Note: the PDK is modified. The flow below ran on ASAP7 with modified .lib files, in which the cells' delays, pin capacitances and power were randomly rescaled. The results are therefore not those of the original ASAP7. The other PDK files (.lef, .gds, wire RC) are unchanged.

===== config.mk =====
export PLATFORM = asap7
export DESIGN_NAME = fun_cbrt_mul
export DESIGN_NICKNAME = d
export VERILOG_FILES = /design/src/rtl/fun_cbrt_mul.sv
export SDC_FILE = /design/constraint.sdc
export NUM_CORES = 1
export LEC_CHECK = 0
export ABC_AREA = 0
export ABC_CLOCK_PERIOD_IN_PS = 420
export BC_NLDM_LIB_FILES = /design/modified/asap7sc7p5t_AO_RVT_FF_nldm_211120.lib /design/modified/asap7sc7p5t_INVBUF_RVT_FF_nldm_220122.lib /design/modified/asap7sc7p5t_OA_RVT_FF_nldm_211120.lib /design/modified/asap7sc7p5t_SIMPLE_RVT_FF_nldm_211120.lib /design/modified/asap7sc7p5t_SEQ_RVT_FF_nldm_220123.lib
export BUFFER_PORTS_ARGS = -buffer_cell BUFx2_ASAP7_75t_R
export CAP_MARGIN = 20
export CORE_MARGIN = 1
export CORE_UTILIZATION = 45
export CORNER = BC
export DETAILED_ROUTE_END_ITERATION = 10
export HOLD_SLACK_MARGIN = 15.0
export PLACE_DENSITY = 0.61
export SLEW_MARGIN = 25
export SYNTH_ARGS = -nofsm -noshare
export SYNTH_HDL_FRONTEND = slang
export SYNTH_SLANG_ARGS = --single-unit

===== constraint.sdc =====
# times in ps, capacitances in fF
create_clock -name i_clk -period 420 [get_ports i_clk]
set_clock_uncertainty 10 [all_clocks]
set_input_delay 0 -clock i_clk [delete_from_list [all_inputs] [get_ports i_clk]]
set_output_delay 0 -clock i_clk [all_outputs]
set_load 0.5 [all_outputs]

===== src/rtl/fun_cbrt_mul.sv =====
// rtl/fun_cbrt_mul.sv - multi-cycle result = a * floor(cbrt(b)) for 8-bit unsigned operands
module fun_cbrt_mul (
    input  logic        i_clk,
    input  logic        i_rst,
    input  logic [7:0]  i_a,
    input  logic [7:0]  i_b,
    input  logic        i_start,
    output logic [10:0] o_result,
    output logic        o_busy
);

    typedef enum logic [1:0] {S_IDLE, S_CBRT, S_MUL} state_t;

    state_t      r_state;
    logic [7:0]  r_a;
    logic [7:0]  r_x;
    logic [2:0]  r_y;
    logic [1:0]  r_cnt;
    logic        r_phase;
    logic [11:0] r_t;
    logic [10:0] r_acc;
    logic [10:0] r_result;
    logic        r_busy;

    logic [2:0]  w_y2;
    logic [11:0] w_y2e;
    logic [11:0] w_tb;
    logic [11:0] w_t;
    logic [2:0]  w_shift;
    logic [10:0] w_term;
    logic [10:0] w_acc_next;

    // Trial subtrahend for the next root digit: (3*y*(y+1)+1) scaled to the current cube position.
    always_comb begin
        w_y2  = {r_y[1:0], 1'b0};
        w_y2e = {9'd0, w_y2};
        case (r_cnt)
            2'd0:    w_shift = 3'd6;
            2'd1:    w_shift = 3'd3;
            default: w_shift = 3'd0;
        endcase
        w_tb = 12'd3 * w_y2e * (w_y2e + 12'd1) + 12'd1;
        w_t  = w_tb << w_shift;
    end

    always_comb begin
        w_term     = r_y[r_cnt] ? ({3'd0, r_a} << r_cnt) : 11'd0;
        w_acc_next = r_acc + w_term;
    end

    always_ff @(posedge i_clk) begin
        if (i_rst) begin
            r_state  <= S_IDLE;
            r_a      <= 8'd0;
            r_x      <= 8'd0;
            r_y      <= 3'd0;
            r_cnt    <= 2'd0;
            r_phase  <= 1'b0;
            r_t      <= 12'd0;
            r_acc    <= 11'd0;
            r_result <= 11'd0;
            r_busy   <= 1'b0;
        end else begin
            case (r_state)
                S_IDLE: begin
                    if (i_start) begin
                        r_a     <= i_a;
                        r_x     <= i_b;
                        r_y     <= 3'd0;
                        r_cnt   <= 2'd0;
                        r_phase <= 1'b0;
                        r_busy  <= 1'b1;
                        r_state <= S_CBRT;
                    end
                end
                S_CBRT: begin
                    if (!r_phase) begin
                        r_y     <= w_y2;
                        r_t     <= w_t;
                        r_phase <= 1'b1;
                    end else begin
                        if ({4'd0, r_x} >= r_t) begin
                            r_x <= r_x - r_t[7:0];
                            r_y <= r_y + 3'd1;
                        end
                        r_phase <= 1'b0;
                        if (r_cnt == 2'd2) begin
                            r_cnt   <= 2'd0;
                            r_acc   <= 11'd0;
                            r_state <= S_MUL;
                        end else begin
                            r_cnt <= r_cnt + 2'd1;
                        end
                    end
                end
                S_MUL: begin
                    r_acc <= w_acc_next;
                    if (r_cnt == 2'd2) begin
                        r_result <= w_acc_next;
                        r_busy   <= 1'b0;
                        r_cnt    <= 2'd0;
                        r_state  <= S_IDLE;
                    end else begin
                        r_cnt <= r_cnt + 2'd1;
                    end
                end
                default: begin
                    r_state <= S_IDLE;
                    r_busy  <= 1'b0;
                end
            endcase
        end
    end

    assign o_result = r_result;
    assign o_busy   = r_busy;

endmodule


===== asap7_excerpts/config.mk =====
# Some lines of asap7/config.mk
# The design's config.mk overrides what is set with ?=.
export DONT_USE_CELLS          = *x1p*_ASAP7* *xp*_ASAP7*
export DONT_USE_CELLS          += SDF* ICG*
export IO_PLACER_H             ?= M4
export IO_PLACER_V             ?= M5
export PLACE_DENSITY ?= 0.60
export MIN_ROUTING_LAYER       ?= M2
export MIN_CLK_ROUTING_LAYER   ?= M4
export MAX_ROUTING_LAYER       ?= M7

===== asap7_excerpts/tech.lef =====
# Some lines of asap7/lef/asap7_tech_1x_201209.lef
LAYER M1
  TYPE ROUTING ;
  DIRECTION VERTICAL ;
  PITCH 0.036 ;
  WIDTH 0.018 ;
END M1
LAYER M2
  TYPE ROUTING ;
  DIRECTION HORIZONTAL ;
  WIDTH 0.018 ;
  PITCH 0.045 0.036 ;
END M2
LAYER M3
  TYPE ROUTING ;
  DIRECTION VERTICAL ;
  PITCH 0.036 ;
  WIDTH 0.018 ;
END M3
LAYER M4
  TYPE ROUTING ;
  DIRECTION HORIZONTAL ;
  PITCH 0.048 ;
  WIDTH 0.024 ;
END M4
LAYER M5
  TYPE ROUTING ;
  DIRECTION VERTICAL ;
  PITCH 0.048 ;
  WIDTH 0.024 ;
END M5
LAYER M6
  TYPE ROUTING ;
  DIRECTION HORIZONTAL ;
  PITCH 0.064 ;
  WIDTH 0.032 ;
END M6
LAYER M7
  TYPE ROUTING ;
  DIRECTION VERTICAL ;
  PITCH 0.064 ;
  WIDTH 0.032 ;
  TYPE ROUTING ;
  DIRECTION VERTICAL ;
END M7
# Some lines of asap7/lef/asap7sc7p5t_28_R_1x_220121a.lef
SITE asap7sc7p5t
  CLASS CORE ;
  SIZE 0.054 BY 0.270 ;
END asap7sc7p5t

===== asap7_excerpts/setRC.tcl =====
# Some lines of asap7/setRC.tcl
# kohm/um and fF/um, for estimates until the routed wires are extracted.
set_layer_rc -layer M2 -resistance 4.62311E-02 -capacitance 1.84542E-01
set_layer_rc -layer M3 -resistance 3.63251E-02 -capacitance 1.53955E-01
set_layer_rc -layer M4 -resistance 2.03083E-02 -capacitance 1.89434E-01
set_layer_rc -layer M5 -resistance 1.93005E-02 -capacitance 1.71593E-01
set_layer_rc -layer M6 -resistance 1.18619E-02 -capacitance 1.76146E-01
set_layer_rc -layer M7 -resistance 1.25311E-02 -capacitance 1.47030E-01
set_wire_rc -signal -resistance 3.23151E-02 -capacitance 1.73323E-01
set_wire_rc -clock -resistance 5.13971E-02 -capacitance 1.44549E-01

===== asap7_excerpts/modified/cells.lib =====
/* modified .lib (not the original values) */
/* An excerpt, not the whole library; the values are the modified ones that the flow read. It holds,
   for a selection of cell families, the type with the most instances after synthesis of the first
   run. Some cells of the worst setup path after layout of the first run are included. Delay tables
   are given for some arcs of that path, cut to the rows and columns near its slews and loads. Of an
   arc's conditions, only those that set its delay on the path are kept. Further tables are
   examples, with their first few index points only. All files have the units and conditions of the
   first. Everything else is left out. */
/* /design/modified/asap7sc7p5t_AO_RVT_FF_nldm_211120.lib (modified) */
library (asap7sc7p5t_AO_RVT_FF_nldm_211120) {
  delay_model : table_lookup;
  capacitive_load_unit (1,ff);
  leakage_power_unit : "1pW";
  time_unit : "1ps";
  voltage_unit : "1V";
  input_threshold_pct_fall : 50;
  input_threshold_pct_rise : 50;
  nom_voltage : 0.77;
  output_threshold_pct_fall : 50;
  output_threshold_pct_rise : 50;
  slew_lower_threshold_pct_fall : 10;
  slew_lower_threshold_pct_rise : 10;
  slew_upper_threshold_pct_fall : 90;
  slew_upper_threshold_pct_rise : 90;
  lu_table_template (delay_template_7x7_x1) {
    variable_1 : input_net_transition;
    variable_2 : total_output_net_capacitance;
  }
  power_lut_template (power_template_7x7_x1) {
    variable_1 : input_transition_time;
    variable_2 : total_output_net_capacitance;
  }
  cell (AO21x1_ASAP7_75t_R) {
    area : 0.08748;
    leakage_power () {
      value : 48.3889;
    }
    pin (Y) {
      direction : output;
      function : "(A1 * A2) + (B)";
      internal_power () {
        related_pin : "B";
        when : "(!A1 * !A2)";
        rise_power (power_template_7x7_x1) {
          index_1 ("5, 10");
          index_2 ("0.72, 1.44");
          values ( \
            "0.120826, 0.12651", \
            "0.115025, 0.119702" \
          );
        }
      }
    }
    pin (A1) {
      direction : input;
      capacitance : 0.620008;
      rise_capacitance : 0.620008;
      fall_capacitance : 0.611597;
    }
    pin (A2) {
      direction : input;
      capacitance : 0.634173;
      rise_capacitance : 0.634173;
      fall_capacitance : 0.634001;
    }
    pin (B) {
      direction : input;
      capacitance : 0.634463;
      rise_capacitance : 0.626818;
      fall_capacitance : 0.634463;
    }
  }
  cell (AO221x1_ASAP7_75t_R) {
    area : 0.1458;
    pin (Y) {
      direction : output;
      function : "(A1 * A2) + (B1 * B2) + (C)";
      timing () {
        related_pin : "B1";
        timing_sense : positive_unate;
        timing_type : combinational;
        when : "(A1 * !A2 * B2 * !C)";
        cell_fall (delay_template_7x7_x1) {
          index_1 ("5, 10");
          index_2 ("0.72, 1.44");
          values ( \
            "12.692, 14.4041", \
            "13.5165, 15.2278" \
          );
        }
      }
    }
    pin (A1) {
      direction : input;
      capacitance : 0.524398;
      rise_capacitance : 0.51688;
      fall_capacitance : 0.524398;
    }
    pin (A2) {
      direction : input;
      capacitance : 0.490212;
      rise_capacitance : 0.487368;
      fall_capacitance : 0.490212;
    }
    pin (B1) {
      direction : input;
      capacitance : 0.570435;
      rise_capacitance : 0.570421;
      fall_capacitance : 0.570435;
    }
    pin (B2) {
      direction : input;
      capacitance : 0.537586;
      rise_capacitance : 0.537586;
      fall_capacitance : 0.532511;
    }
    pin (C) {
      direction : input;
      capacitance : 0.534412;
      rise_capacitance : 0.526688;
      fall_capacitance : 0.534412;
    }
  }
}
/* /design/modified/asap7sc7p5t_INVBUF_RVT_FF_nldm_220122.lib (modified) */
library (asap7sc7p5t_INVBUF_RVT_FF_nldm_211120) {
  lu_table_template (delay_template_7x7_x1) {
    variable_1 : input_net_transition;
    variable_2 : total_output_net_capacitance;
  }
  cell (BUFx2_ASAP7_75t_R) {
    area : 0.0729;
    leakage_power () {
      value : 67.8433;
    }
    pin (Y) {
      direction : output;
      function : "A";
      timing () {
        related_pin : "A";
        timing_sense : positive_unate;
        timing_type : combinational;
        cell_rise (delay_template_7x7_x1) {
          index_1 ("5, 10");
          index_2 ("1.44, 2.88, 5.76");
          values ( \
            "14.2446, 16.8118, 21.3641", \
            "15.9563, 18.5169, 23.0719" \
          );
        }
      }
    }
    pin (A) {
      direction : input;
      capacitance : 0.519338;
      rise_capacitance : 0.519338;
      fall_capacitance : 0.519035;
    }
  }
  cell (INVx1_ASAP7_75t_R) {
    area : 0.04374;
    leakage_power () {
      value : 21.8529;
    }
    pin (Y) {
      direction : output;
      function : "!A";
      timing () {
        related_pin : "A";
        timing_sense : negative_unate;
        timing_type : combinational;
        cell_fall (delay_template_7x7_x1) {
          index_1 ("40, 80");
          index_2 ("2.88, 5.76, 11.52, 23.04");
          values ( \
            "11.9644, 17.4399, 26.1804, 43.182", \
            "15.3734, 22.8012, 33.9424, 51.2747" \
          );
        }
      }
    }
    pin (A) {
      direction : input;
      capacitance : 0.533298;
      rise_capacitance : 0.533269;
      fall_capacitance : 0.533298;
    }
  }
}
/* /design/modified/asap7sc7p5t_OA_RVT_FF_nldm_211120.lib (modified) */
library (asap7sc7p5t_OA_RVT_FF_nldm_211120) {
  lu_table_template (delay_template_7x7_x1) {
    variable_1 : input_net_transition;
    variable_2 : total_output_net_capacitance;
  }
  power_lut_template (power_template_7x7_x1) {
    variable_1 : input_transition_time;
    variable_2 : total_output_net_capacitance;
  }
  cell (OA211x2_ASAP7_75t_R) {
    area : 0.11664;
    leakage_power () {
      value : 101.08;
    }
    pin (Y) {
      direction : output;
      function : "(A1 * B * C) + (A2 * B * C)";
      internal_power () {
        related_pin : "C";
        when : "(!A1 * A2 * B)";
        rise_power (power_template_7x7_x1) {
          index_1 ("5, 10");
          index_2 ("1.44, 2.88, 5.76");
          values ( \
            "0.302339, 0.310242, 0.322407", \
            "0.299535, 0.307171, 0.319441" \
          );
        }
      }
    }
    pin (A1) {
      direction : input;
      capacitance : 0.562813;
      rise_capacitance : 0.558105;
      fall_capacitance : 0.562813;
    }
    pin (A2) {
      direction : input;
      capacitance : 0.593236;
      rise_capacitance : 0.59287;
      fall_capacitance : 0.593236;
    }
    pin (B) {
      direction : input;
      capacitance : 0.454498;
      rise_capacitance : 0.454498;
      fall_capacitance : 0.447503;
    }
    pin (C) {
      direction : input;
      capacitance : 0.465151;
      rise_capacitance : 0.465151;
      fall_capacitance : 0.456708;
    }
  }
  cell (OA21x2_ASAP7_75t_R) {
    area : 0.10206;
    pin (Y) {
      direction : output;
      function : "(A1 * B) + (A2 * B)";
      timing () {
        related_pin : "A2";
        timing_sense : positive_unate;
        timing_type : combinational;
        cell_fall (delay_template_7x7_x1) {
          index_1 ("10, 20");
          index_2 ("1.44, 2.88");
          values ( \
            "16.0934, 18.2353", \
            "18.7333, 20.8856" \
          );
        }
      }
    }
    pin (A1) {
      direction : input;
      capacitance : 0.643091;
      rise_capacitance : 0.634525;
      fall_capacitance : 0.643091;
    }
    pin (A2) {
      direction : input;
      capacitance : 0.67443;
      rise_capacitance : 0.67443;
      fall_capacitance : 0.674358;
    }
    pin (B) {
      direction : input;
      capacitance : 0.661774;
      rise_capacitance : 0.661774;
      fall_capacitance : 0.654422;
    }
  }
}
/* /design/modified/asap7sc7p5t_SIMPLE_RVT_FF_nldm_211120.lib (modified) */
library (asap7sc7p5t_SIMPLE_RVT_FF_nldm_250407) {
  lu_table_template (delay_template_7x7) {
    variable_1 : input_net_transition;
    variable_2 : total_output_net_capacitance;
  }
  cell (AND2x2_ASAP7_75t_R) {
    area : 0.08748;
    cell_leakage_power : 100.528;
    leakage_power () {
      value : 100.528;
    }
    pin (Y) {
      direction : output;
      function : "(A * B)";
      timing () {
        related_pin : "A";
        timing_sense : positive_unate;
        timing_type : combinational;
        cell_rise (delay_template_7x7) {
          index_1 ("5, 10, 20");
          index_2 ("1.44, 2.88");
          values ( \
            "9.96866, 11.6756", \
            "10.634, 12.3393", \
            "11.8215, 13.5359" \
          );
        }
      }
    }
    pin (A) {
      direction : input;
      capacitance : 0.548561;
      rise_capacitance : 0.548561;
      fall_capacitance : 0.537609;
    }
    pin (B) {
      direction : input;
      capacitance : 0.559701;
      rise_capacitance : 0.558855;
      fall_capacitance : 0.559701;
    }
  }
  cell (FAx1_ASAP7_75t_R) {
    area : 0.20412;
    pin (CON) {
      direction : output;
      function : "(!A * !B) + (!A * !CI) + (!B * !CI)";
      timing () {
        related_pin : "CI";
        timing_sense : negative_unate;
        timing_type : combinational;
        when : "(!A * B)";
        cell_rise (delay_template_7x7) {
          index_1 ("5, 10");
          index_2 ("1.44, 2.88, 5.76");
          values ( \
            "15.7949, 22.6847, 36.2757", \
            "17.1148, 24.0541, 37.6885" \
          );
        }
      }
    }
    pin (SN) {
      direction : output;
      function : "(A * B * !CI) + (A * !B * CI) + (!A * B * CI) + (!A * !B * !CI)";
    }
    pin (A) {
      direction : input;
      capacitance : 1.49159;
      rise_capacitance : 1.49159;
      fall_capacitance : 1.49022;
    }
    pin (B) {
      direction : input;
      capacitance : 1.63665;
      rise_capacitance : 1.63426;
      fall_capacitance : 1.63665;
    }
    pin (CI) {
      direction : input;
      capacitance : 1.20544;
      rise_capacitance : 1.2038;
      fall_capacitance : 1.20544;
    }
  }
  cell (MAJx2_ASAP7_75t_R) {
    area : 0.13122;
    cell_leakage_power : 142.974;
    leakage_power () {
      value : 142.974;
    }
    pin (Y) {
      direction : output;
      function : "(A * B) + (A * C) + (B * C)";
    }
    pin (A) {
      direction : input;
      capacitance : 0.481865;
      rise_capacitance : 0.481865;
      fall_capacitance : 0.481642;
    }
    pin (B) {
      direction : input;
      capacitance : 0.913011;
      rise_capacitance : 0.904944;
      fall_capacitance : 0.913011;
    }
    pin (C) {
      direction : input;
      capacitance : 0.786254;
      rise_capacitance : 0.784392;
      fall_capacitance : 0.786254;
    }
  }
  cell (NAND2x1_ASAP7_75t_R) {
    area : 0.08748;
    cell_leakage_power : 61.3392;
    leakage_power () {
      value : 61.3392;
    }
    pin (Y) {
      direction : output;
      function : "(!A) + (!B)";
      timing () {
        related_pin : "A";
        timing_sense : negative_unate;
        timing_type : combinational;
        cell_rise (delay_template_7x7) {
          index_1 ("5, 10, 20");
          index_2 ("0.72, 1.44");
          values ( \
            "5.04071, 6.34218", \
            "6.10609, 7.41533", \
            "7.9913, 9.54908" \
          );
        }
      }
    }
    pin (A) {
      direction : input;
      capacitance : 0.981872;
      rise_capacitance : 0.981872;
      fall_capacitance : 0.951232;
    }
    pin (B) {
      direction : input;
      capacitance : 0.9833;
      rise_capacitance : 0.981835;
      fall_capacitance : 0.9833;
    }
  }
  cell (NOR2x1_ASAP7_75t_R) {
    area : 0.08748;
    cell_leakage_power : 50.0015;
    leakage_power () {
      value : 50.0015;
    }
    pin (Y) {
      direction : output;
      function : "(!A * !B)";
      timing () {
        related_pin : "A";
        timing_sense : negative_unate;
        timing_type : combinational;
        cell_rise (delay_template_7x7) {
          index_1 ("5, 10");
          index_2 ("0.72, 1.44, 2.88");
          values ( \
            "5.90341, 7.54702, 10.7617", \
            "6.96379, 8.65986, 11.8906" \
          );
        }
      }
    }
    pin (A) {
      direction : input;
      capacitance : 1.08944;
      rise_capacitance : 1.05275;
      fall_capacitance : 1.08944;
    }
    pin (B) {
      direction : input;
      capacitance : 1.10419;
      rise_capacitance : 1.10419;
      fall_capacitance : 1.10223;
    }
  }
  cell (OR3x1_ASAP7_75t_R) {
    area : 0.08748;
    cell_leakage_power : 56.7892;
    leakage_power () {
      value : 56.7892;
    }
    pin (Y) {
      direction : output;
      function : "(A) + (B) + (C)";
    }
    pin (A) {
      direction : input;
      capacitance : 0.660232;
      rise_capacitance : 0.660232;
      fall_capacitance : 0.658992;
    }
    pin (B) {
      direction : input;
      capacitance : 0.619319;
      rise_capacitance : 0.607475;
      fall_capacitance : 0.619319;
    }
    pin (C) {
      direction : input;
      capacitance : 0.652731;
      rise_capacitance : 0.639495;
      fall_capacitance : 0.652731;
    }
  }
  cell (OR5x1_ASAP7_75t_R) {
    area : 0.11664;
    pin (Y) {
      direction : output;
      function : "(A) + (B) + (C) + (D) + (E)";
      timing () {
        related_pin : "B";
        timing_sense : positive_unate;
        timing_type : combinational;
        cell_fall (delay_template_7x7) {
          index_1 ("5, 10");
          index_2 ("0.72, 1.44");
          values ( \
            "24.3047, 27.1025", \
            "25.1464, 27.9362" \
          );
        }
      }
    }
    pin (A) {
      direction : input;
      capacitance : 0.573013;
      rise_capacitance : 0.573013;
      fall_capacitance : 0.57109;
    }
    pin (B) {
      direction : input;
      capacitance : 0.527703;
      rise_capacitance : 0.516195;
      fall_capacitance : 0.527703;
    }
    pin (C) {
      direction : input;
      capacitance : 0.525679;
      rise_capacitance : 0.513612;
      fall_capacitance : 0.525679;
    }
    pin (D) {
      direction : input;
      capacitance : 0.526089;
      rise_capacitance : 0.513085;
      fall_capacitance : 0.526089;
    }
    pin (E) {
      direction : input;
      capacitance : 0.567265;
      rise_capacitance : 0.553434;
      fall_capacitance : 0.567265;
    }
  }
  cell (XNOR2x1_ASAP7_75t_R) {
    area : 0.17496;
    pin (Y) {
      direction : output;
      function : "(A * B) + (!A * !B)";
      timing () {
        related_pin : "B";
        timing_sense : positive_unate;
        timing_type : combinational;
        when : "A";
        cell_fall (delay_template_7x7) {
          index_1 ("5, 10, 20, 40");
          index_2 ("0.72, 1.44, 2.88");
          values ( \
            "14.4622, 16.4313, 20.0109", \
            "16.3589, 18.318, 21.8926", \
            "19.7116, 21.6702, 25.2466", \
            "24.5192, 26.5384, 30.1533" \
          );
        }
      }
    }
    pin (A) {
      direction : input;
      capacitance : 1.49629;
      rise_capacitance : 1.45656;
      fall_capacitance : 1.49629;
    }
    pin (B) {
      direction : input;
      capacitance : 1.51232;
      rise_capacitance : 1.49961;
      fall_capacitance : 1.51232;
    }
  }
  cell (XNOR2x2_ASAP7_75t_R) {
    area : 0.16038;
    cell_leakage_power : 148.19;
    leakage_power () {
      value : 148.19;
    }
    pin (Y) {
      direction : output;
      function : "(A * B) + (!A * !B)";
    }
    pin (A) {
      direction : input;
      capacitance : 0.963194;
      rise_capacitance : 0.957489;
      fall_capacitance : 0.963194;
    }
    pin (B) {
      direction : input;
      capacitance : 0.902763;
      rise_capacitance : 0.902763;
      fall_capacitance : 0.817213;
    }
  }
}
/* /design/modified/asap7sc7p5t_SEQ_RVT_FF_nldm_220123.lib (modified) */
library (asap7sc7p5t_SEQ_RVT_FF_nldm_220123) {
  lu_table_template (delay_template_7x7) {
    variable_1 : input_net_transition;
    variable_2 : total_output_net_capacitance;
  }
  power_lut_template (passive_power_template_7x1) {
    variable_1 : input_transition_time;
  }
  cell (DFFHQNx1_ASAP7_75t_R) {
    area : 0.2916;
    leakage_power () {
      value : 132.614;
    }
    pin (QN) {
      direction : output;
      function : "IQN";
      timing () {
        related_pin : "CLK";
        timing_sense : non_unate;
        timing_type : rising_edge;
        cell_rise (delay_template_7x7) {
          index_1 ("5, 10, 20");
          index_2 ("5.76, 11.52, 23.04");
          values ( \
            "32.0227, 41.9168, 60.7687", \
            "32.9898, 42.892, 61.7368", \
            "34.5891, 44.4824, 63.333" \
          );
        }
      }
    }
    pin (CLK) {
      direction : input;
      capacitance : 0.553331;
      rise_capacitance : 0.548496;
      fall_capacitance : 0.553331;
      internal_power () {
        when : "(!D * !QN)";
        fall_power (passive_power_template_7x1) {
          index_1 ("5, 10, 20");
          values ( \
            "0.627747, 0.62268, 0.61817" \
          );
        }
      }
    }
    pin (D) {
      direction : input;
      capacitance : 0.658631;
      rise_capacitance : 0.658631;
      fall_capacitance : 0.656411;
    }
    ff (IQN,IQNN) {
      clocked_on : "CLK";
      next_state : "!D";
    }
  }
}

# results with the modified .lib
After elaboration in Yosys (flattened, before gate mapping)
Cells that the tools add are included.

word-level totals
  input port bits = 19
  logic and storage cells = 79
  output and inout bits = 12
  register bits after elaboration = 59

cells by class
  $mul = 2
  reduce and logical (&&, ||, !) cells = 15
  multiplexer cells = 30
  add/sub/neg operators = 6
  magnitude comparators = 2
  bitwise operators = 2
  shift-type cells = 2
  eq/ne operators = 10

operators by type and width
  operator                                                         count
  11-bit 2-to-1 mux                                                3
  8-bit 2-to-1 mux                                                 3
  11-bit one-hot mux with 2 select lines                           1
  8-bit one-hot mux with 2 select lines                            1
  2-bit 2-to-1 mux                                                 7
  8-bit by 12-bit >= comparator with 1-bit output                  1
  2-bit one-hot mux with 3 select lines                            2
  3-bit one-hot mux with 2 select lines                            2
  3-bit AND reduction                                              4
  10-bit by 3-bit << shifter with 12-bit output                    1
  11-bit adder                                                     1
  8-bit by 2-bit << shifter with 11-bit output                     1
  9-bit by 1-bit adder with 10-bit output, second input constant   1
  2-bit != test, second input constant                             5
  3-bit 2-to-1 mux                                                 3
  4-bit by 4-bit multiplier with 8-bit output                      1
  2-bit AND reduction                                              4
  4-bit AND reduction                                              2
  8-bit subtractor                                                 1
  1-bit 2-to-1 mux                                                 5
  3-bit by 1-bit adder with 4-bit output, second input constant    1
  2-bit by 1-bit == test with 1-bit output, second input constant  2
  2-bit == test, second input constant                             2
  2-bit logical NOT                                                2
  other kinds (11)                                                 13

Logic depth before layout (Yosys ltp)
Gate-level depths: netlist of the first run.

  depth after elaboration = 5
  gate-level depth with buffers = 16
  depth with buffers taken out = 15

Worst setup path before layout of the first run
Ideal clock, no wire load.

  path type = reg-to-reg
  start point = register r_cnt[0]
  end point = register r_result[10] (netlist: o_result[10])
  cell stages (with the launch flop) = 16
  buffers on the path = 2
  required time = 406.1 ps
  path slack = 102.8 ps
  period minus slack after synthesis = 317.2 ps
  library setup time = 3.9 ps
  arrival time = 303.3 ps
  cells stage by stage = DFFHQNx1 BUFx2 BUFx2 AND2x2 AO211x2 AO21x1 FAx1 INVx1 OA31x2 AO221x1 AO21x1 OA211x2 OR5x1 OA211x2 XNOR2x1 OA21x2

between the ends
  longest elaborated chain between the ends = 4
  elaborated cells on any way between the ends = 7
  those cells by class = add/sub (1); eq/ne (1); shift (1); mux (3); reduce/logical (1)

ends and longest elaborated chain
  element                                    RTL line  text
  start, declared                            18        logic [1:0] r_cnt;
  start signal, assigned                     92        r_cnt <= r_cnt + 2'd1;
  start signal, assigned                     104       r_cnt <= r_cnt + 2'd1;
  1-bit binary-select mux with 2-bit select  47        w_term = r_y[r_cnt] ? ({3'd0, r_a} << r_cnt) : 11'd0;
  1-bit 2-to-1 mux (implied by the code)     47
  11-bit 2-to-1 mux                          47
  11-bit adder                               48        w_acc_next = r_acc + w_term;
  end signal, assigned                       99        r_result <= w_acc_next;
  end, declared                              22        logic [10:0] r_result;

Several ways; a longest one is shown, not always the timed one. The select of a mux whose other input is x is not followed.
A chain may end at the register's enable or synchronous reset.

Final worst setup path of the first run
Same ends and word-level chain as after synthesis.

Cells and area after synthesis of the first run, for the excerpt's cell types
cells by type
  cell type                      count  area (um2)
  DFFHQNx1                       59     17.204
  INVx1                          44     1.925
  AO21x1                         40     3.499
  NAND2x1                        39     3.412
  OA211x2                        35     4.082
  BUFx2                          32     2.333
  AND2x2                         31     2.712
  OR3x1                          29     2.537
  NOR2x1                         22     1.925
  OA21x2                         18     1.837
  XNOR2x2                        17     2.726
  MAJx2                          9      1.181
  FAx1                           4      0.816
  AO221x1                        4      0.583
  XNOR2x1                        1      0.175
  OR5x1                          1      0.117
  types not in the excerpt (22)  94     13.297
  total                          479    60.361

Cell delays on the worst setup path of the routed design of the first run
Extracted parasitics: loads include the wires, and delays are computed at the effective capacitance, not at the whole load.

start of the path
  path type = reg-to-reg
  clock arrival at the launching flip-flop = 50.7 ps

arc by arc
  cell type  pins       edge in and out  wire delay to the input (ps)  input transition (ps)  fanout  output load (fF)  cell delay (ps)  output arrival (ps)
  DFFHQNx1   CLK to QN  rise to rise     0.0                           17.3                   23      19.29             55.9             106.5
  INVx1      A to Y     rise to fall     2.0                           78.1                   13      12.70             34.7             143.2
  AO211x2    C to Y     fall to fall     1.4                           50.2                   11      7.15              22.3             166.9
  AO21x1     A2 to Y    fall to fall     0.6                           16.2                   2       2.15              13.7             181.2
  FAx1       CI to CON  fall to rise     0.2                           10.0                   3       2.78              23.5             204.9
  INVx1      A to Y     rise to fall     0.2                           42.5                   4       3.38              13.0             218.0
  OA31x2     B1 to Y    fall to fall     0.4                           17.2                   1       0.83              19.3             237.8
  AO221x1    B1 to Y    fall to fall     0.1                           7.0                    1       0.78              13.1             251.0
  AO21x1     B to Y     fall to fall     0.1                           6.1                    4       2.62              13.7             264.7
  OA211x2    B to Y     fall to fall     0.1                           11.3                   2       1.29              24.0             288.8
  OR5x1      B to Y     fall to fall     0.1                           9.4                    1       0.52              24.3             313.2
  OA211x2    B to Y     fall to fall     0.0                           8.8                    3       3.57              26.9             340.1
  XNOR2x1    B to Y     fall to fall     0.3                           14.8                   1       0.75              18.1             358.5
  OA21x2     A2 to Y    fall to fall     0.1                           10.6                   1       0.74              15.2             373.8

end of the path
  arrival time = 373.8 ps
  required time = 459.4 ps
  path slack = 85.5 ps

# results with the modified .lib
==> results of run 1 <==
==> final timing paths <==
| path | startpoint | endpoint | slack [ps] | depth (start not counted) |
|---|---|---|---|---|
| setup / recovery | r_cnt[0] | o_result[10] | 86 | 13 |
| hold / removal | r_acc[9] | r_acc[9] | 16 | 1 |
| setup reg to reg | r_cnt[0] | o_result[10] | 86 | 13 |
| hold reg to reg | r_acc[9] | r_acc[9] | 16 | 1 |
==> flip-flops by register name (all words and copies together) (netlist names) <==
name	cells
o_busy	1
o_result	11
r_a	8
r_acc	11
r_cnt	2
r_phase	1
r_state	2
r_t	12
r_x	8
r_y	3
==> power breakdown <==
group,switching (mW),total [mW],internal (mW)
logic,0.0492,0.130,0.0811
registers,0.0125,0.205,0.193
clock network,0.0878,0.177,0.0891
==> logic make-up (layout without fill, tap and decap cells) <==
| logic type | after synthesis | in the layout | synth area share [%] |
|---|---|---|---|
| and+or+nand+nor | 151 | 151 | 22.34 |
| DFF | 59 | 59 | 28.50 |
| xor gates and xnor gates | 24 | 24 | 6.425 |
| AOI/OAI and AO/OA | 151 | 151 | 31.16 |
| adders and majority gates | 13 | 13 | 3.309 |
| buffers and inverters | 81 | 179 | 8.261 |
==> critical path: cells and delay by family (launching register included) <==
| kind | cells | cell delay (ps) |
|---|---|---|
| xor gates and xnor gates | 1 | 18 |
| DFF | 1 | 56 |
| and+or+nand+nor | 1 | 24 |
| AOI/OAI and AO/OA | 8 | 148 |
| buffers and inverters | 2 | 48 |
| adders and majority gates | 1 | 23 |
==> repair_timing <==
action / 4_1_cts / 5_1_grt
hold buffers: 88 / 0
setup buffers: 0 / 0
endpoints found under the hold margin: 42 / 0
==> synthesized netlist by cell type (2+ instances only) <==
cell,instances,share of area [%]
OR4x1,4,0.68
OAI22x1,6,1.4
OA21x2,18,3.0
AO32x1,5,0.97
OA31x2,4,1.4
OA22x2,2,0.48
NOR2x1,22,3.2
OR3x1,29,4.2
AND3x1,17,2.5
XOR2x2,5,1.3
DFFHQNx1,59,29
NOR3x1,2,0.53
BUFx2,32,3.9
AO221x1,4,0.97
OR2x2,4,0.58
AOI21x1,7,1.4
AO211x2,10,3.9
AOI211x1,9,2.6
XNOR2x2,17,4.5
INVx1,44,3.2
FAx1,4,1.4
AND2x2,31,4.5
OA211x2,35,6.8
AO21x1,40,5.8
NAND2x1,39,5.7
BUFx6f,2,0.48
OAI21x1,4,0.77
MAJx2,9,2.0
AO22x1,6,1.3
==> metal layers <==
layer	GRT usage [%]	part of all wire [%]	vias to the layer above	wire length, um
M1	-	-	1850	-
M2	20.75	43	2535	551
M3	17.89	48	215	621
M4	2.351	6.4	26	82
M5	2.412	2.0	0	25
M6	0	0	0	0
M7	0	0	-	0
==> stage by stage <==
| step | setup slack (ps) | instances | util [%] | hold slack [ps] |
|---|---|---|---|---|
| 5_1_grt | 75.03 | 661 | 53.74 | 16.17 |
| 4_1_cts | 87.96 | 661 | 53.74 | 15.67 |
| 3_5_place_dp | 88.55 | 557 | 47.55 | 12.77 |
| 2_1_floorplan | 102.8 | 479 | - | 1.969 |
| 6_report | 85.55 | 661 | 53.74 | 15.59 |
| 3_3_place_gp | 92.65 | 557 | 47.55 | 12.82 |
==> layout make-up <==
cell class              instances  area (sq um)
clock buffers                  10         1.239
clock inverters                 6        0.4228
fillers                       693         60.33
inverters                      45         2.012
multi-input cells             339         38.17
flip-flops and latches         59         17.20
well taps                      84         2.449
repair buffers                118         8.602
==> flow_summary.json, run 1 <==
{
  "drive_above_1_share_pct": 46.45,
  "drv_slew": 0,
  "root_buffer": "BUFx4",
  "fin_setup_tns_ps": 0,
  "layout_min_cycle_time_ps": 334.5,
  "arrival_ps": 374,
  "slowest_stage": "DFFHQNx1",
  "fin_nets": 595,
  "grt_usage_pct": 8.933,
  "synth_top_flop_cell": "DFFHQNx1",
  "ir_drop_mv": 1.796,
  "synth_cells": 479,
  "power_density_nw_per_um2": 7312,
  "worstSkewPairLatency_ps": 51,
  "drtIter0Drc": 67,
  "drtPass1Iterations": 3,
  "netlist_area_sq_um": 60.36,
  "htree_levels": 3,
  "run_status": "finished, final reports clean",
  "num_antenna_cells": 0,
  "final_cell_mix": "BUFx2 (118), DFFHQNx1 (59), INVx1 (46)",
  "worstPathCellList": "INVx1 -> AO211x2 -> AO21x1 -> FAx1 -> INVx1 -> OA31x2 -> AO221x1 -> AO21x1 -> OA211x2 -> OR5x1 -> OA211x2 -> XNOR2x1 -> OA21x2",
  "clockBufferDepth": 2,
  "coreArea_sq_um": 130.4,
  "rsz0062_at_grt": "false",
  "post-route-period-util_pct": 79.63,
  "crit_fanout": 23,
  "mostFrequentLayoutCell": "BUFx2",
  "tightest_slew_ps": 115.0,
  "start_util_pct": 46.28,
  "yosysSeqAreaShare_pct": 28.50,
  "ys_warn_count": 1,
  "die-area_sq_um": 184.4,
  "fp.dieW_um": 13.58,
  "fmaxAchievable_mhz": 2990,
  "cts.reportedPaths.clkPinSlew_ps": 18,
  "totalPowerFinal_mw": 0.5126,
  "syn_nets": 502,
  "drc_errors": 0,
  "cts_tree": "done",
  "synthArstFlopShare_pct": 0,
  "dp_hpwl_um": 887.3,
  "numCtsBuffers": 9,
  "gr-total-overflow": 0,
  "grt_start_max_net_pins": 35,
  "wl_per_cell_um": 1.938,
  "io_pins": 31,
  "worstSetupStartpointType": "register",
  "syn2layout_area_growth_pct": 16.14,
  "vias": 4626,
  "ys_ff_latch": 59,
  "setup_viol": 0,
  "power.leakage_nw": 38.68,
  "drt_wl_total_mm": 1.281,
  "max_stage_delay_ps": 56,
  "yosysUniqueCellTypes": 38,
  "hold_violations": 0,
  "finalWeightedCongestion": 0.5830,
  "maxCapViolations": 0,
  "port_buffers": 30,
  "die_y_um": 13.58,
  "ant_nets": 0,
  "numClockSinks": 59,
  "via_per_inst": 6.998,
  "fin_area_sq_um": 70.10,
  "placementRows": 42,
  "min_path_type": "register to register",
  "avgSynthCellArea_sq_um": 0.1260,
  "ctsResizeCount": 0,
  "slew_headroom_pct": 64.07,
  "grt_pass1_wl_mm": 2.070,
  "dpl-instance-area_sq_um": 62.02,
  "end_kind": "register",
  "grt_pass1_vias": 4294,
  "crit_type": "register to register",
  "required_ps": 459
}
No activity file was read; power rests on OpenSTA's default activity.
==> run 2, diff against run 1 <==
Settings changed: ABC_CLOCK_PERIOD_IN_PS 420 to 346.
Clock period 420 ps to 346 ps, I/O delays scaled along.
# results with the modified .lib
==> flow_summary.json, run 2 (synthesis results as in run 1) <==
{
  "seqCellArea_sq_um": 17.20,
  "fillerInstances": 722,
  "fmaxAchievable_mhz": 3274,
  "grt_pass1_vias": 4343,
  "coreArea_sq_um": 130.4,
  "gr-total-overflow": 0,
  "dp_hpwl_um": 878.6,
  "drtIter0Drc": 132,
  "syn2layout_area_growth_pct": 16.09,
  "mostFrequentLayoutCell": "BUFx2",
  "finalWeightedCongestion": 0.5699,
  "tightest_slew_ps": 118.8,
  "die-area_sq_um": 184.4,
  "max_stage_delay_ps": 41,
  "fin_setup_tns_ps": 0,
  "die_y_um": 13.58,
  "power_density_nw_per_um2": 8279,
  "numClockSinks": 59,
  "fp.dieW_um": 13.58,
  "drive_above_1_share_pct": 46.90,
  "maxCapViolations": 0,
  "fin_util_pct": 53.72,
  "wl_per_cell_um": 1.890,
  "fin_nets": 599,
  "ir_drop_mv": 2.483,
  "required_ps": 384,
  "drtPass1Iterations": 4,
  "post-route-period-util_pct": 88.27,
  "fin_hold_ws_ps": 16.44,
  "multi_input_area_sq_um": 38.17,
  "placementRows": 42,
  "layout_min_cycle_time_ps": 305.4,
  "io_pins": 31,
  "setup_viol": 0,
  "grt_pass1_wl_mm": 2.053,
  "vias": 4584,
  "power.leakage_nw": 38.82,
  "grt_usage_pct": 8.749,
  "regMostFlops": "r_t",
  "crit_fanout": 12,
  "totalPowerFinal_mw": 0.5801,
  "final_cell_mix": "BUFx2 (118), DFFHQNx1 (59), INVx1 (45)",
  "slew_headroom_pct": 62.87,
  "port_buffers": 30,
  "worstPathCellList": "NAND2x1 -> OR3x1 -> OR2x2 -> FAx1 -> INVx1 -> OA31x2 -> AO221x1 -> AO21x1 -> OA211x2 -> OR5x1 -> OA211x2 -> XNOR2x1 -> OA21x2",
  "hold_violations": 0,
  "drc_errors": 0,
  "drt_wl_total_mm": 1.255,
  "largest_register_ffs": 12,
  "cts.reportedPaths.clkPinSlew_ps": 16,
  "via_per_inst": 6.904,
  "drv_slew": 0,
  "crit_type": "register to register",
  "end_kind": "register",
  "arrival_ps": 344,
  "worstSkewPairLatency_ps": 51,
  "rsz0062_at_grt": "false",
  "root_buffer": "BUFx4",
  "num_antenna_cells": 0,
  "start_util_pct": 46.28,
  "cts_tree": "done",
  "min_path_type": "register to register",
  "cpMostUsedCell": "OA211x2",
  "clockBufferDepth": 2,
  "numCtsBuffers": 9,
  "htree_levels": 3,
  "worstSetupStartpointType": "register",
  "grt_start_max_net_pins": 35,
  "run_status": "finished, final reports clean",
  "slowest_stage": "DFFHQNx1",
  "ant_nets": 0
}
==> run 2: cell types whose count changed in the layout (fill, tap and decap cells not counted), sizes merged <==
cell	change
BUF	+3
==> run 2: what timing repair did <==
action | 4_1_cts | 5_1_grt
endpoints found under the setup margin | 0 | 0
setup buffers | 0 | 0
resized for setup | 0 | 0
hold endpoints to repair | 42 | 0
hold buffers | 88 | 0
==> run 2: per-stage QoR <==
stage	setup slack, ps	cell area (sq um)	std cells
6_report	40.60	70.07	664
5_1_grt	34.27	70.07	664
4_1_cts	43.43	70.07	664
3_5_place_dp	43.18	62.37	561
3_3_place_gp	47.19	62.37	561
2_1_floorplan	28.79	60.36	479
==> run 2: layer usage <==
| layer | share of wire (%) | wire (um) | up-vias | global-route usage, % |
|---|---|---|---|---|
| M3 | 48 | 605 | 180 | 17.43 |
| M5 | 1.6 | 20 | 0 | 1.998 |
| M2 | 44 | 546 | 2529 | 20.35 |
| M7 | 0 | 0 | - | 0 |
| M4 | 6.5 | 82 | 19 | 2.747 |
| M1 | - | - | 1856 | - |
| M6 | 0 | 0 | 0 | 0 |
==> run 2: path summary, 6_finish.rpt <==
path	startpoint	to	slack, ps	cells after the start
worst max register to register	r_cnt[1]	o_result[10]	41	13
worst min-delay path	r_acc[9]	r_acc[9]	16	1
worst min register to register	r_acc[9]	r_acc[9]	16	1
worst max-delay path	r_cnt[1]	o_result[10]	41	13
==> run 2: area by class of cell <==
type                       count  share of cell area [%]
sequential                    59                   24.55
multi-input combinational    339                   54.47
inverter                      45                   2.871
tap                           84                   3.496
clock buffer                   9                   1.311
timing repair buffer         122                   12.78
clock inverter                 6                  0.5202
==> run 2: power breakdown <==
part	internal, mW	switching (mW)
logic	0.0989	0.0603
registers	0.235	0.0144
clock network	0.0766	0.0953
total	0.410	0.170
==> run 2: critical path, delay by kind of cell, from the launching register on <==
family	cells	cell delay (ps)
compound gates	6	112
fa+ha+maj	1	24
simple gates	4	81
xor+xnor	1	18
buf+inv	1	13
flops	1	41
